File: src/rtl/cordic_pkg.sv
// Shared definitions for the CORDIC sine generator: default widths,
// quadrant codes and the sample sequencer state encoding.
package cordic_pkg;

   localparam int W_DEF     = 20;
   localparam int ACC_W_DEF = 32;

   localparam logic [2:0] Q1 = 3'd1;
   localparam logic [2:0] Q2 = 3'd2;
   localparam logic [2:0] Q3 = 3'd3;
   localparam logic [2:0] Q4 = 3'd4;

   typedef enum logic [2:0] {
      ST_IDLE   = 3'd0,
      ST_LAUNCH = 3'd1,
      ST_WAIT   = 3'd2,
      ST_MAP    = 3'd3,
      ST_HOLD   = 3'd4
   } seq_state_t;

endpackage

File: src/rtl/cordic_quadrant_unmap.sv
// Combinational quadrant un-mapping of a CORDIC result back to the full
// circle; negations saturate so the most negative value never wraps.
module cordic_quadrant_unmap
   import cordic_pkg::*;
#(
   parameter int W = W_DEF
) (
   input  logic [2:0]   quad,
   input  logic [W-1:0] x,
   input  logic [W-1:0] y,
   output logic [W-1:0] cos_val,
   output logic [W-1:0] sin_val
);

   localparam logic [W-1:0] MOST_NEG = {1'b1, {(W-1){1'b0}}};
   localparam logic [W-1:0] MOST_POS = {1'b0, {(W-1){1'b1}}};

   function automatic logic [W-1:0] sat_neg(input logic [W-1:0] v);
      if (v == MOST_NEG) return MOST_POS;
      return -v;
   endfunction

   always_comb begin
      cos_val = x;
      sin_val = y;
      case (quad)
         Q2: begin
            cos_val = sat_neg(y);
            sin_val = x;
         end
         Q3: begin
            cos_val = sat_neg(x);
            sin_val = sat_neg(y);
         end
         default: ;
      endcase
   end

endmodule

File: src/rtl/cordic_sample_sequencer.sv
// Phase accumulator and sample sequencer for the CORDIC sine generator:
// reduces phase, drives the rotation core, un-maps and streams cos/sin.
module cordic_sample_sequencer
   import cordic_pkg::*;
#(
   parameter int W       = W_DEF,
   parameter int ACC_W   = ACC_W_DEF,
   parameter int TIMEOUT = 64
) (
   input  logic             clk,
   input  logic             rst,
   input  logic             en,
   input  logic [ACC_W-1:0] fcw,
   output logic             core_start,
   output logic [W-1:0]     core_angle,
   input  logic             core_done,
   input  logic [W-1:0]     core_x,
   input  logic [W-1:0]     core_y,
   output logic             sample_valid,
   input  logic             sample_ready,
   output logic [W-1:0]     sample_cos,
   output logic [W-1:0]     sample_sin,
   output logic [2:0]       sample_quad,
   output logic             err_timeout,
   output logic [2:0]       dbg_state
);

   // Stream handshake: a sample transfers on a rising edge where
   // sample_valid and sample_ready are both high; until then every sample
   // output is frozen, and sample_valid never drops without a transfer.

   localparam int              CNT_W   = $clog2(TIMEOUT);
   localparam logic [CNT_W-1:0] CNT_MAX = CNT_W'(TIMEOUT - 1);

   seq_state_t       state, state_nxt;
   logic [ACC_W-1:0] acc;
   logic [W-1:0]     phase;
   logic [2:0]       quad_r;
   logic [W-1:0]     x_r, y_r;
   logic [W-1:0]     map_cos, map_sin;
   logic [CNT_W-1:0] cnt;

   assign phase     = acc[ACC_W-1 -: W];
   assign dbg_state = state;

   cordic_quadrant_unmap #(.W(W)) u_unmap (
      .quad    (quad_r),
      .x       (x_r),
      .y       (y_r),
      .cos_val (map_cos),
      .sin_val (map_sin)
   );

   always_ff @(posedge clk) begin
      if (rst) state <= ST_IDLE;
      else     state <= state_nxt;
   end

   always_comb begin
      state_nxt    = state;
      core_start   = 1'b0;
      sample_valid = 1'b0;
      case (state)
         ST_IDLE:   if (en) state_nxt = ST_LAUNCH;
         ST_LAUNCH: begin
            core_start = 1'b1;
            state_nxt  = ST_WAIT;
         end
         // A done arriving on the expiry cycle still completes the sample.
         ST_WAIT: begin
            if (core_done)           state_nxt = ST_MAP;
            else if (cnt == CNT_MAX) state_nxt = ST_IDLE;
         end
         ST_MAP:    state_nxt = ST_HOLD;
         ST_HOLD: begin
            sample_valid = 1'b1;
            if (sample_ready) state_nxt = ST_IDLE;
         end
         default:   state_nxt = ST_IDLE;
      endcase
   end

   always_ff @(posedge clk) begin
      if (rst) begin
         acc         <= '0;
         core_angle  <= '0;
         quad_r      <= Q1;
         x_r         <= '0;
         y_r         <= '0;
         cnt         <= '0;
         sample_cos  <= '0;
         sample_sin  <= '0;
         sample_quad <= Q1;
         err_timeout <= 1'b0;
      end else begin
         case (state)
            ST_IDLE: begin
               if (en) begin
                  // Fourth quadrant maps to the equivalent negative angle.
                  core_angle <= (phase[W-1:W-2] == 2'b11) ? {2'b11, phase[W-3:0]}
                                                          : {2'b00, phase[W-3:0]};
                  quad_r     <= {1'b0, phase[W-1:W-2]} + 3'd1;
               end
            end
            ST_LAUNCH: cnt <= '0;
            ST_WAIT: begin
               if (core_done) begin
                  x_r <= core_x;
                  y_r <= core_y;
               end else begin
                  cnt <= cnt + CNT_W'(1);
                  if (cnt == CNT_MAX) err_timeout <= 1'b1;
               end
            end
            ST_MAP: begin
               sample_cos  <= map_cos;
               sample_sin  <= map_sin;
               sample_quad <= quad_r;
            end
            ST_HOLD: if (sample_ready) acc <= acc + fcw;
            default: ;
         endcase
      end
   end

endmodule

File: config.mk
export PLATFORM = ihp-sg13g2
export DESIGN_NAME = cordic_sample_sequencer
export DESIGN_NICKNAME = d
export VERILOG_FILES = /design/src/rtl/cordic_pkg.sv /design/src/rtl/cordic_quadrant_unmap.sv /design/src/rtl/cordic_sample_sequencer.sv
export SDC_FILE = /design/constraint.sdc
export NUM_CORES = 1
export LEC_CHECK = 0
export ABC_AREA = 1
export BUFFER_PORTS_ARGS = -buffer_cell sg13g2_buf_2
export CAP_MARGIN = 10
export CORE_MARGIN = 20
export CORE_UTILIZATION = 59
export CTS_BUF_LIST = sg13g2_buf_8
export CTS_CLUSTER_SIZE = 8
export DETAILED_ROUTE_END_ITERATION = 7
export GPL_TIMING_DRIVEN = 0
export PLACE_DENSITY = 0.86
export SYNTH_ARGS = -nofsm -noshare
export SYNTH_HDL_FRONTEND = slang
export SYNTH_SLANG_ARGS = --single-unit
export TNS_END_PERCENT = 100
File: constraint.sdc
create_clock -name clk -period 2.5 [get_ports clk]
set_clock_uncertainty 0.1 [all_clocks]
set_input_delay 0.25 -clock clk [delete_from_list [all_inputs] [get_ports clk]]
set_output_delay 0.25 -clock clk [all_outputs]
set_load 0.02 [all_outputs]
==> flow_metrics.py, run 1 <==
metrics = {
    "die": {
        "ios": 146,
        "initial_core_util": 0.603,
        "die_height_microns": 202,
        "placementRows": 42,
        "die_w_microns": 202,
        "tapCellCount": 0,
        "coreArea_sq_um": 25600,
        "die_area_sq_um": 40700,
    },
    "drt": {
        "num_vias": 11200,
        "metal3_length_microns": 19000,
        "drt-pass1-iter-count": 7,
        "wl_metal2_microns": 22700,
        "wl_microns": 51800,
        "viasPerCell": 6.32,
        "routed-wl-metal4_microns": 9700,
        "dr.first_iter.drc_count": 1465,
        "wire_per_inst_microns": 29.1,
        "drtAntennaViolNets": 0,
        "drc": 0,
    },
    "pwr": {
        "peakVddDrop_uv": 6580,
        "pwr_density_cell_nw_per_um2": 404,
        "p_leak_nw": 421,
        "p_total_mw": 8.85,
    },
    "final_layout": {
        "drive_gt1_frac": 0.211,
        "fin_nets": 1842,
        "multiInputGateArea_sq_um": 7230,
        "final_util": 0.855,
        "n_fill_cell": 845,
        "antenna_cells": 0,
        "synthToLayoutAreaGrowth_pct": 41.9,
        "seq_area_sq_um": 7170,
    },
    "timing": {
        "fmax_mhz": 345,
        "fin_ws_ns": -0.402,
        "slew_headroom": 0.855,
        "whs_ns": 0.0306,
        "finalCritPeriodShare": 1.16,
        "drv_fanout": 1,
        "setup_viol": 43,
        "tns_ns": -11.91,
        "period_needed_ns": 2.90,
        "tightest_slew_ns": 0.364,
        "report.final.slew_viol_count": 0,
        "rsz0062_at_grt": "true",
        "hold_violations": 0,
    },
    "yosys": {
        "yosysWarningCount": 1,
        "synth.top_cell.area_share": 0.463,
        "synth.top_cells.by_area": "dfrbpq_1 (46%), a21oi_1 (11%), o21ai_1 (10%)",
        "seq_area_frac_synth": 0.463,
        "postSynthCellCount": 1105,
        "synth_cell_types": 29,
        "ys.flop_type": "dfrbpq_1",
        "synth.largest_area_cell": "dfrbpq_1",
        "synth_area_per_cell_sq_um": 14.0,
        "ys_seq_elements": 146,
        "synthesis.area_sq_um": 15400,
    },
    "clock_tree": {
        "clk_path_buf_depth": 3,
        "clock_latency_ns": 0.31,
        "cts_made_buffers": 49,
        "clkTransAtPathRegs_ns": 0.03,
        "cts_tree": "built",
        "cts_sinks": 146,
        "clockRootBuffer": "buf_8",
        "h-tree-depth": 5,
    },
    "setup_path": {
        "crit_fanout": 6,
        "slowest_delay_ns": 0.19,
        "cpMostUsedCell": "nor2_2",
        "worstSetupPathType": "reg2reg",
        "worstPathRequired_ns": 2.57,
        "critPathCaptureType": "flop",
        "r2r_cells": 31,
        "cp.arrival_ns": 2.97,
        "cp-start-kind": "flop",
        "critPathSlowestCell": "dfrbpq_2",
    },
    "placement": {
        "post-place-ws_ns": -0.353,
        "hpwl_microns": 30000,
        "io_buffers": 144,
        "routabilityCongestion": 0.542,
    },
    "grt": {
        "antenna_found_initial": 0,
        "grt-ovfl-total": 0,
        "grt_max_degree": 17,
        "grt_pass1_vias": 10200,
        "grt_pass1_wl_microns": 73500,
        "grt_usage": 0.157,
    },
    "min_path": {
        "hold_path_class": "in2reg",
        "hold_depth": 3,
    },
    "status": {
        "violations": "max-fanout violations, negative setup slack",
        "status": "complete, but fails checks",
    },
    "flow_run": {
        "max_cap_violations": 0,
    },
}
cell families (layout without fill, tap and decap cells):
group	count (synthesis)	in the layout	synth area share
and+or+nand+nor	309	309	0.164
other	1	146	0.000470
DFF	146	146	0.463
buffers and inverters	211	738	0.0885
xor gates and xnor gates	36	36	0.0339
AOI/OAI and AO/OA	402	402	0.250
cell type report:
class                           count  share of cell area
Timing Repair Buffer              464               0.175
Sequential cell                   146               0.327
Multi-Input combinational cell    747               0.330
Clock inverter                     14             0.00348
Buffer                             63              0.0241
Clock buffer                       49              0.0528
Tie cell                          146              0.0484
Inverter                          148              0.0393
power by group:
group	switching, mW	internal [mW]
registers	0.132	3.50
logic	1.76	1.17
clock network	0.826	1.45
worst max-delay path: cells and delay by family (launching register included):
kind	cells	cell delay, ns
buffers and inverters	12	0.64
AND/OR/NAND/NOR	17	1.61
flip-flops	1	0.19
AO/OA/AOI/OAI	2	0.21
final timing paths:
check / start / to / slack [ns]
max: y_r[0] / sample_sin[1] / -0.40
min: core_x[18] / x_r[18] / 0.03
max reg2reg: y_r[0] / sample_sin[1] / -0.40
min reg2reg: cnt[1] / cnt[1] / 0.20
timing repair:
action | CTS | global route
setup buffers | 236 | 90
resized for setup | 41 | 84
endpoints found under the setup margin | 42 | 47
pin swaps | 40 | 57
endpoints found under the hold margin | 4 | 0
hold buffers | 4 | 0
cells in the final DEF, fill, tap and decap left out, drive strengths merged:
| cell | n |
|---|---|
| nor4 | 1 |
| a21oi | 190 |
| nor2b | 5 |
| tiehi | 146 |
| nor3 | 15 |
| xor2 | 22 |
| a221oi | 26 |
| a21o | 2 |
| nor2 | 84 |
| nand2b | 21 |
| and3 | 1 |
| nand3 | 9 |
| or2 | 8 |
| dlygate4sd3 | 4 |
| buf | 572 |
| xnor2 | 14 |
| and2 | 3 |
| a22oi | 14 |
| nand2 | 162 |
| inv | 162 |
| dfrbpq | 146 |
| o21ai | 170 |
sequential cells by signal, indices dropped and copies added (netlist names):
signal,flops
acc,32
cnt,6
core_angle,19
dbg_state,3
err_timeout,1
quad_r,2
sample_cos,20
sample_quad,3
sample_sin,20
x_r,20
y_r,20
synth_stat cells, types with 21 or more instances:
cell / number
a21oi_1: 183
o21ai_1: 170
nand2_1: 148
dfrbpq_1: 146
inv_1: 134
nor2_1: 61
buf_1: 57
a221oi_1: 26
nor2_2: 23
xor2_1: 22
nand2b_1: 21
metrics by stage:
step,instances,area [sq um]
2_1_floorplan,1250,16500
3_3_place_gp,1394,17800
3_5_place_dp,1451,18200
4_1_cts,1748,21300
5_1_grt,1777,21900
6_report,1777,21900
per-layer routing:
layer,up-vias,track usage,part of all wire
Metal1,4974,-,-
Metal2,4960,0.400,0.44
Metal3,1234,0.207,0.37
Metal4,66,0.0512,0.19
Metal5,-,0,0.0085
(Power assumes the default switching activity.)
==> run 2, diff against run 1 <==
--- a/config.mk
+++ b/config.mk
@@ -9,12 +9,13 @@
 export BUFFER_PORTS_ARGS = -buffer_cell sg13g2_buf_2
 export CAP_MARGIN = 10
 export CORE_MARGIN = 20
-export CORE_UTILIZATION = 59
+export CORE_UTILIZATION = 25
 export CTS_BUF_LIST = sg13g2_buf_8
 export CTS_CLUSTER_SIZE = 8
 export DETAILED_ROUTE_END_ITERATION = 7
 export GPL_TIMING_DRIVEN = 0
-export PLACE_DENSITY = 0.86
+export MAX_ROUTING_LAYER = Metal4
+export PLACE_DENSITY = 0.43
 export SYNTH_ARGS = -nofsm -noshare
 export SYNTH_HDL_FRONTEND = slang
 export SYNTH_SLANG_ARGS = --single-unit
==> run 2 against run 1 <==
Core utilization down 51 points. Critical path type unchanged. Clock-buffer cell count unchanged. Largest cell class unchanged. Routed wire length down 8.8%. Total power down 4.7%. The flow still finishes with violations (max-fanout violations, negative setup slack). Highest routed layer is now Metal4.
==> flow_metrics.py, run 2 (synthesis results as in run 1) <==
metrics = {
    "status": {
        "status": "complete, but fails checks",
        "violations": "max-fanout violations, negative setup slack",
    },
    "final_layout": {
        "fin_nets": 1774,
        "mostFrequentLayoutCells": "buf_1 (296), o21ai_1 (170), a21oi_1 (164)",
        "antenna_cells": 0,
        "final_common_cell": "buf_1",
        "fin_cells": 1709,
        "final_util": 0.350,
        "n_fill_cell": 4123,
        "drive_gt1_frac": 0.208,
        "regMostFlops": "acc",
        "final_area_sq_um": 21300,
        "synthToLayoutAreaGrowth_pct": 38.2,
        "largest_register_ffs": 32,
    },
    "grt": {
        "grt_max_degree": 17,
        "grt-ovfl-total": 0,
        "grt_usage": 0.103,
        "antenna_found_initial": 0,
        "grt_pass1_wl_microns": 69400,
        "grt_pass1_vias": 9576,
    },
    "drt": {
        "wl_metal2_microns": 24800,
        "drc": 0,
        "metal3_length_microns": 20500,
        "wire_per_inst_microns": 27.6,
        "routed-wl-metal4_microns": 1970,
        "drt-pass1-iter-count": 4,
        "viasPerCell": 5.32,
        "wl_microns": 47200,
        "drtAntennaViolNets": 0,
        "dr.first_iter.drc_count": 538,
        "num_vias": 9089,
    },
    "pwr": {
        "peakVddDrop_uv": 5720,
        "pwr_density_cell_nw_per_um2": 395,
        "p_leak_nw": 2560,
        "p_total_mw": 8.43,
    },
    "timing": {
        "tns_ns": -1.68,
        "slew_headroom": 0.862,
        "hold_violations": 0,
        "period_needed_ns": 2.64,
        "fin_ws_ns": -0.144,
        "finalCritPeriodShare": 1.06,
        "whs_ns": 0.0431,
        "tightest_slew_ns": 0.347,
        "rsz0062_at_grt": "true",
        "drv_fanout": 1,
        "fmax_mhz": 378,
        "setup_viol": 26,
        "report.final.slew_viol_count": 0,
    },
    "setup_path": {
        "worstReg2RegStart": "x_r[0]",
        "path_buf_inv": 14,
        "worstPathRequired_ns": 2.58,
        "critPathCaptureType": "flop",
        "critPathSlowestCell": "dfrbpq_2",
        "cp.arrival_ns": 2.72,
        "slowest_delay_ns": 0.19,
        "cpMostUsedCell": "nor2_2",
        "cp-start-kind": "flop",
        "worstSetupPathType": "reg2reg",
        "critical-path-top-delay-family": "simple AND/OR/NAND/NOR gates",
        "startpoint": "x_r[0]",
        "crit_fanout": 3,
    },
    "min_path": {
        "hold_path_class": "in2reg",
        "min-delay-start": "core_x[17]",
    },
    "placement": {
        "hpwl_microns": 35800,
        "post-place-ws_ns": -0.462,
        "io_buffers": 144,
        "routabilityCongestion": 0.651,
        "placedInstanceArea_sq_um": 18200,
        "dp_cells": 1451,
    },
    "clock_tree": {
        "cts_tree": "built",
        "h-tree-depth": 5,
        "clockRootBuffer": "buf_8",
        "cts_sinks": 146,
        "clk_path_buf_depth": 3,
        "clkTransAtPathRegs_ns": 0.03,
        "clock_latency_ns": 0.31,
        "cts_made_buffers": 49,
    },
    "die": {
        "die_area_sq_um": 83200,
        "initial_core_util": 0.253,
        "tapCellCount": 0,
        "die_height_microns": 288,
        "coreArea_sq_um": 61000,
        "ios": 146,
        "placementRows": 65,
        "die_w_microns": 288,
    },
    "flow_run": {
        "max_cap_violations": 0,
    },
}
## run 2: cell count changes in the layout (fill, tap and decap cells not counted), sizes merged
cell / before / now
buf: 572 / 504
## run 2: path summary, 6_finish.rpt
kind / end / slack (ns) / cells past startpoint
max: sample_cos[19] / -0.14 / 33
min: x_r[17] / 0.04 / 3
max reg2reg: sample_cos[19] / -0.14 / 33
min reg2reg: cnt[3] / 0.18 / 2
## run 2: routing by layer
layer | vias to the layer above | part of all wire | track usage
Metal5 | - | 0 | -
Metal4 | 0 | 0.042 | 0.00560
Metal3 | 236 | 0.43 | 0.119
Metal2 | 4008 | 0.52 | 0.181
Metal1 | 4845 | - | -
## run 2: timing repair
action / in CTS / in global routing
hold buffers: 4 / 0
setup buffers: 198 / 35
gates resized for setup: 58 / 43
setup endpoints to repair: 43 / 45
pin swaps: 38 / 50
endpoints found under the hold margin: 4 / 0
## run 2: worst register-to-register path: cells and delay by family, from the launching register on
family | cells | stage delay, ns
compound gates | 2 | 0.22
buf+inv | 14 | 0.75
flops | 1 | 0.19
simple gates | 17 | 1.27
## run 2: power by group
group / switching [mW] / internal (mW) / total (mW)
Combinational: 1.47 / 1.07 / 2.54
Sequential: 0.119 / 3.50 / 3.62
Clock: 0.817 / 1.45 / 2.27
## run 2: final cells by class
cell class,instances,area [sq um],area share
Clock buffer,49,1160,0.0542
Buffer,63,537,0.0252
Multi-Input combinational cell,747,7200,0.338
Clock inverter,14,76.2,0.00357
Sequential cell,146,7160,0.336
Timing Repair Buffer,396,3280,0.154
Tie cell,146,1060,0.0497
Inverter,148,858,0.0402
==> run 3, diff against run 2 <==
--- a/config.mk
+++ b/config.mk
@@ -14,6 +14,7 @@
 export CTS_CLUSTER_SIZE = 8
 export DETAILED_ROUTE_END_ITERATION = 7
 export GPL_TIMING_DRIVEN = 0
+export HOLD_SLACK_MARGIN = 0.08
 export MAX_ROUTING_LAYER = Metal4
 export PLACE_DENSITY = 0.43
 export SYNTH_ARGS = -nofsm -noshare
==> run 3 against run 2 <==
The run still ends with max-fanout violations, negative setup slack unresolved. Die area unchanged. Non-clock buffer count up 38. Sequential share of layout area down 0.95 points. Routed wire length up 0.77%. First-iteration DRC count down 13%. Critical path depth unchanged. Worst hold slack better by 0.061 ns. Global-route usage up 0.088 points. Clock-buffer cell count unchanged. Clock power about the same. Total power up 0.46%. Flip-flop and latch count unchanged. Critical path type unchanged. Largest power group unchanged.
==> flow_metrics.py, run 3 (synthesis results as in run 1) <==
metrics = {
    "status": {
        "status": "complete, but fails checks",
        "violations": "max-fanout violations, negative setup slack",
    },
    "final_layout": {
        "fin_cells": 1747,
        "multiInputGateArea_sq_um": 7200,
        "synthToLayoutAreaGrowth_pct": 42.2,
        "drive_gt1_frac": 0.203,
        "fin_nets": 1812,
        "regMostFlops": "acc",
        "mostFrequentLayoutCells": "buf_1 (296), o21ai_1 (170), a21oi_1 (164)",
        "seq_area_sq_um": 7160,
        "n_fill_cell": 4085,
        "final_common_cell": "buf_1",
        "antenna_cells": 0,
        "largest_register_ffs": 32,
    },
    "setup_path": {
        "r2r-end": "sample_cos[19]",
        "slowest_delay_ns": 0.19,
        "critPathSlowestCell": "dfrbpq_2",
        "cpMostUsedCell": "nor2_2",
        "rrSetupSlack_ns": -0.15,
        "worstPathRequired_ns": 2.58,
        "worstSetupPathType": "reg2reg",
        "worstReg2RegStart": "x_r[0]",
        "cp-start-kind": "flop",
        "critPathCaptureType": "flop",
        "cp.arrival_ns": 2.73,
        "startpoint": "x_r[0]",
        "r2r_cells": 33,
        "crit_fanout": 3,
    },
    "clock_tree": {
        "cts_made_buffers": 49,
        "clkTransAtPathRegs_ns": 0.03,
        "cts_tree": "built",
        "h-tree-depth": 5,
        "cts_sinks": 146,
        "clockRootBuffer": "buf_8",
        "clk_path_buf_depth": 3,
        "clock_latency_ns": 0.31,
    },
    "drt": {
        "viasPerCell": 5.27,
        "wire_per_inst_microns": 27.2,
        "drt-pass1-iter-count": 4,
        "num_vias": 9208,
        "wl_microns": 47600,
        "drtAntennaViolNets": 0,
        "dr.first_iter.drc_count": 466,
        "drc": 0,
    },
    "grt": {
        "grt_max_degree": 17,
        "grt_pass1_wl_microns": 70200,
        "grt-ovfl-total": 0,
        "grt_usage": 0.104,
        "grt_pass1_vias": 9768,
        "antenna_found_initial": 0,
    },
    "timing": {
        "rsz0062_at_grt": "true",
        "whs_ns": 0.105,
        "period_needed_ns": 2.65,
        "fmax_mhz": 378,
        "drv_fanout": 1,
        "finalCritPeriodShare": 1.06,
        "tightest_slew_ns": 0.413,
        "hold_violations": 0,
        "report.final.slew_viol_count": 0,
        "setup_viol": 27,
        "fin_ws_ns": -0.145,
        "slew_headroom": 0.835,
    },
    "placement": {
        "hpwl_microns": 35800,
        "io_buffers": 144,
        "post-place-ws_ns": -0.462,
        "routabilityCongestion": 0.651,
        "dp_cells": 1451,
    },
    "min_path": {
        "min-delay-start": "core_y[12]",
        "hold_path_class": "in2reg",
        "min_to": "y_r[12]",
        "hold_depth": 3,
    },
    "die": {
        "tapCellCount": 0,
        "die_area_sq_um": 83200,
        "placementRows": 65,
        "initial_core_util": 0.253,
        "coreArea_sq_um": 61000,
        "die_w_microns": 288,
        "die_height_microns": 288,
        "ios": 146,
    },
    "pwr": {
        "p_leak_nw": 2540,
        "peakVddDrop_uv": 5720,
        "p_total_mw": 8.47,
        "pwr_density_cell_nw_per_um2": 386,
    },
    "flow_run": {
        "max_cap_violations": 0,
    },
}
==> run 3: changes by cell type in the layout (fill, tap and decap cells not counted) <==
cell and delta:
dlygate4sd3_1 +38
==> run 3: critical path, delay by kind of cell, from the launching register on <==
kind	cells	cell delay (ns)
and+or+nand+nor	17	1.25
buffers and inverters	14	0.75
AOI/OAI and AO/OA	2	0.22
DFF	1	0.19
==> run 3: metal layers <==
layer   routed length [microns]  share of wire  vias to the layer above  track usage
Metal1                        -              -                     4926            -
Metal2                    25000           0.53                     4049        0.182
Metal4                     1980          0.042                        0      0.00586
Metal3                    20600           0.43                      233        0.120
Metal5                        0              0                        -            -
==> run 3: area by class of cell <==
cell class / count / area share
buffer: 63 / 0.0245
clock buffer: 49 / 0.0527
clock inverter: 14 / 0.00347
inverter: 148 / 0.0391
multi-input combinational: 747 / 0.328
sequential: 146 / 0.326
tie: 146 / 0.0483
timing repair buffer: 434 / 0.178
==> run 3: worst max-delay path by stage <==
stage	end	slack, ns	cells past startpoint
2_1_floorplan	acc[31]	0.17	36
3_3_place_gp	acc[31]	-0.33	37
5_1_grt	sample_cos[19]	-0.29	33
3_5_place_dp	sample_cos[11]	-0.46	31
6_report	sample_cos[19]	-0.15	33
4_1_cts	sample_cos[11]	-0.12	31
==> run 3: per-stage QoR <==
| stage | setup TNS [ns] | area (sq um) | util |
|---|---|---|---|
| floorplan | 0 | 16500 | - |
| global placement | -7.96 | 17800 | 0.292 |
| detailed placement | -11.91 | 18200 | 0.299 |
| CTS | -2.66 | 21800 | 0.357 |
| global route | -9.06 | 22000 | 0.360 |
| finish | -1.90 | 22000 | 0.360 |
==> run 3: timing repair <==
action / 4_1_cts / 5_1_grt
cloned: 0 / 0
setup buffers: 198 / 35
hold endpoints to repair: 43 / 0
hold buffers: 42 / 0
pin swaps: 38 / 49
setup endpoints to repair: 43 / 45
gates resized for setup: 58 / 43
==> run 3: power breakdown <==
group,internal (mW),switching (mW),total (mW)
Combinational,1.10,1.48,2.58
Sequential,3.50,0.119,3.62
Clock,1.45,0.813,2.27
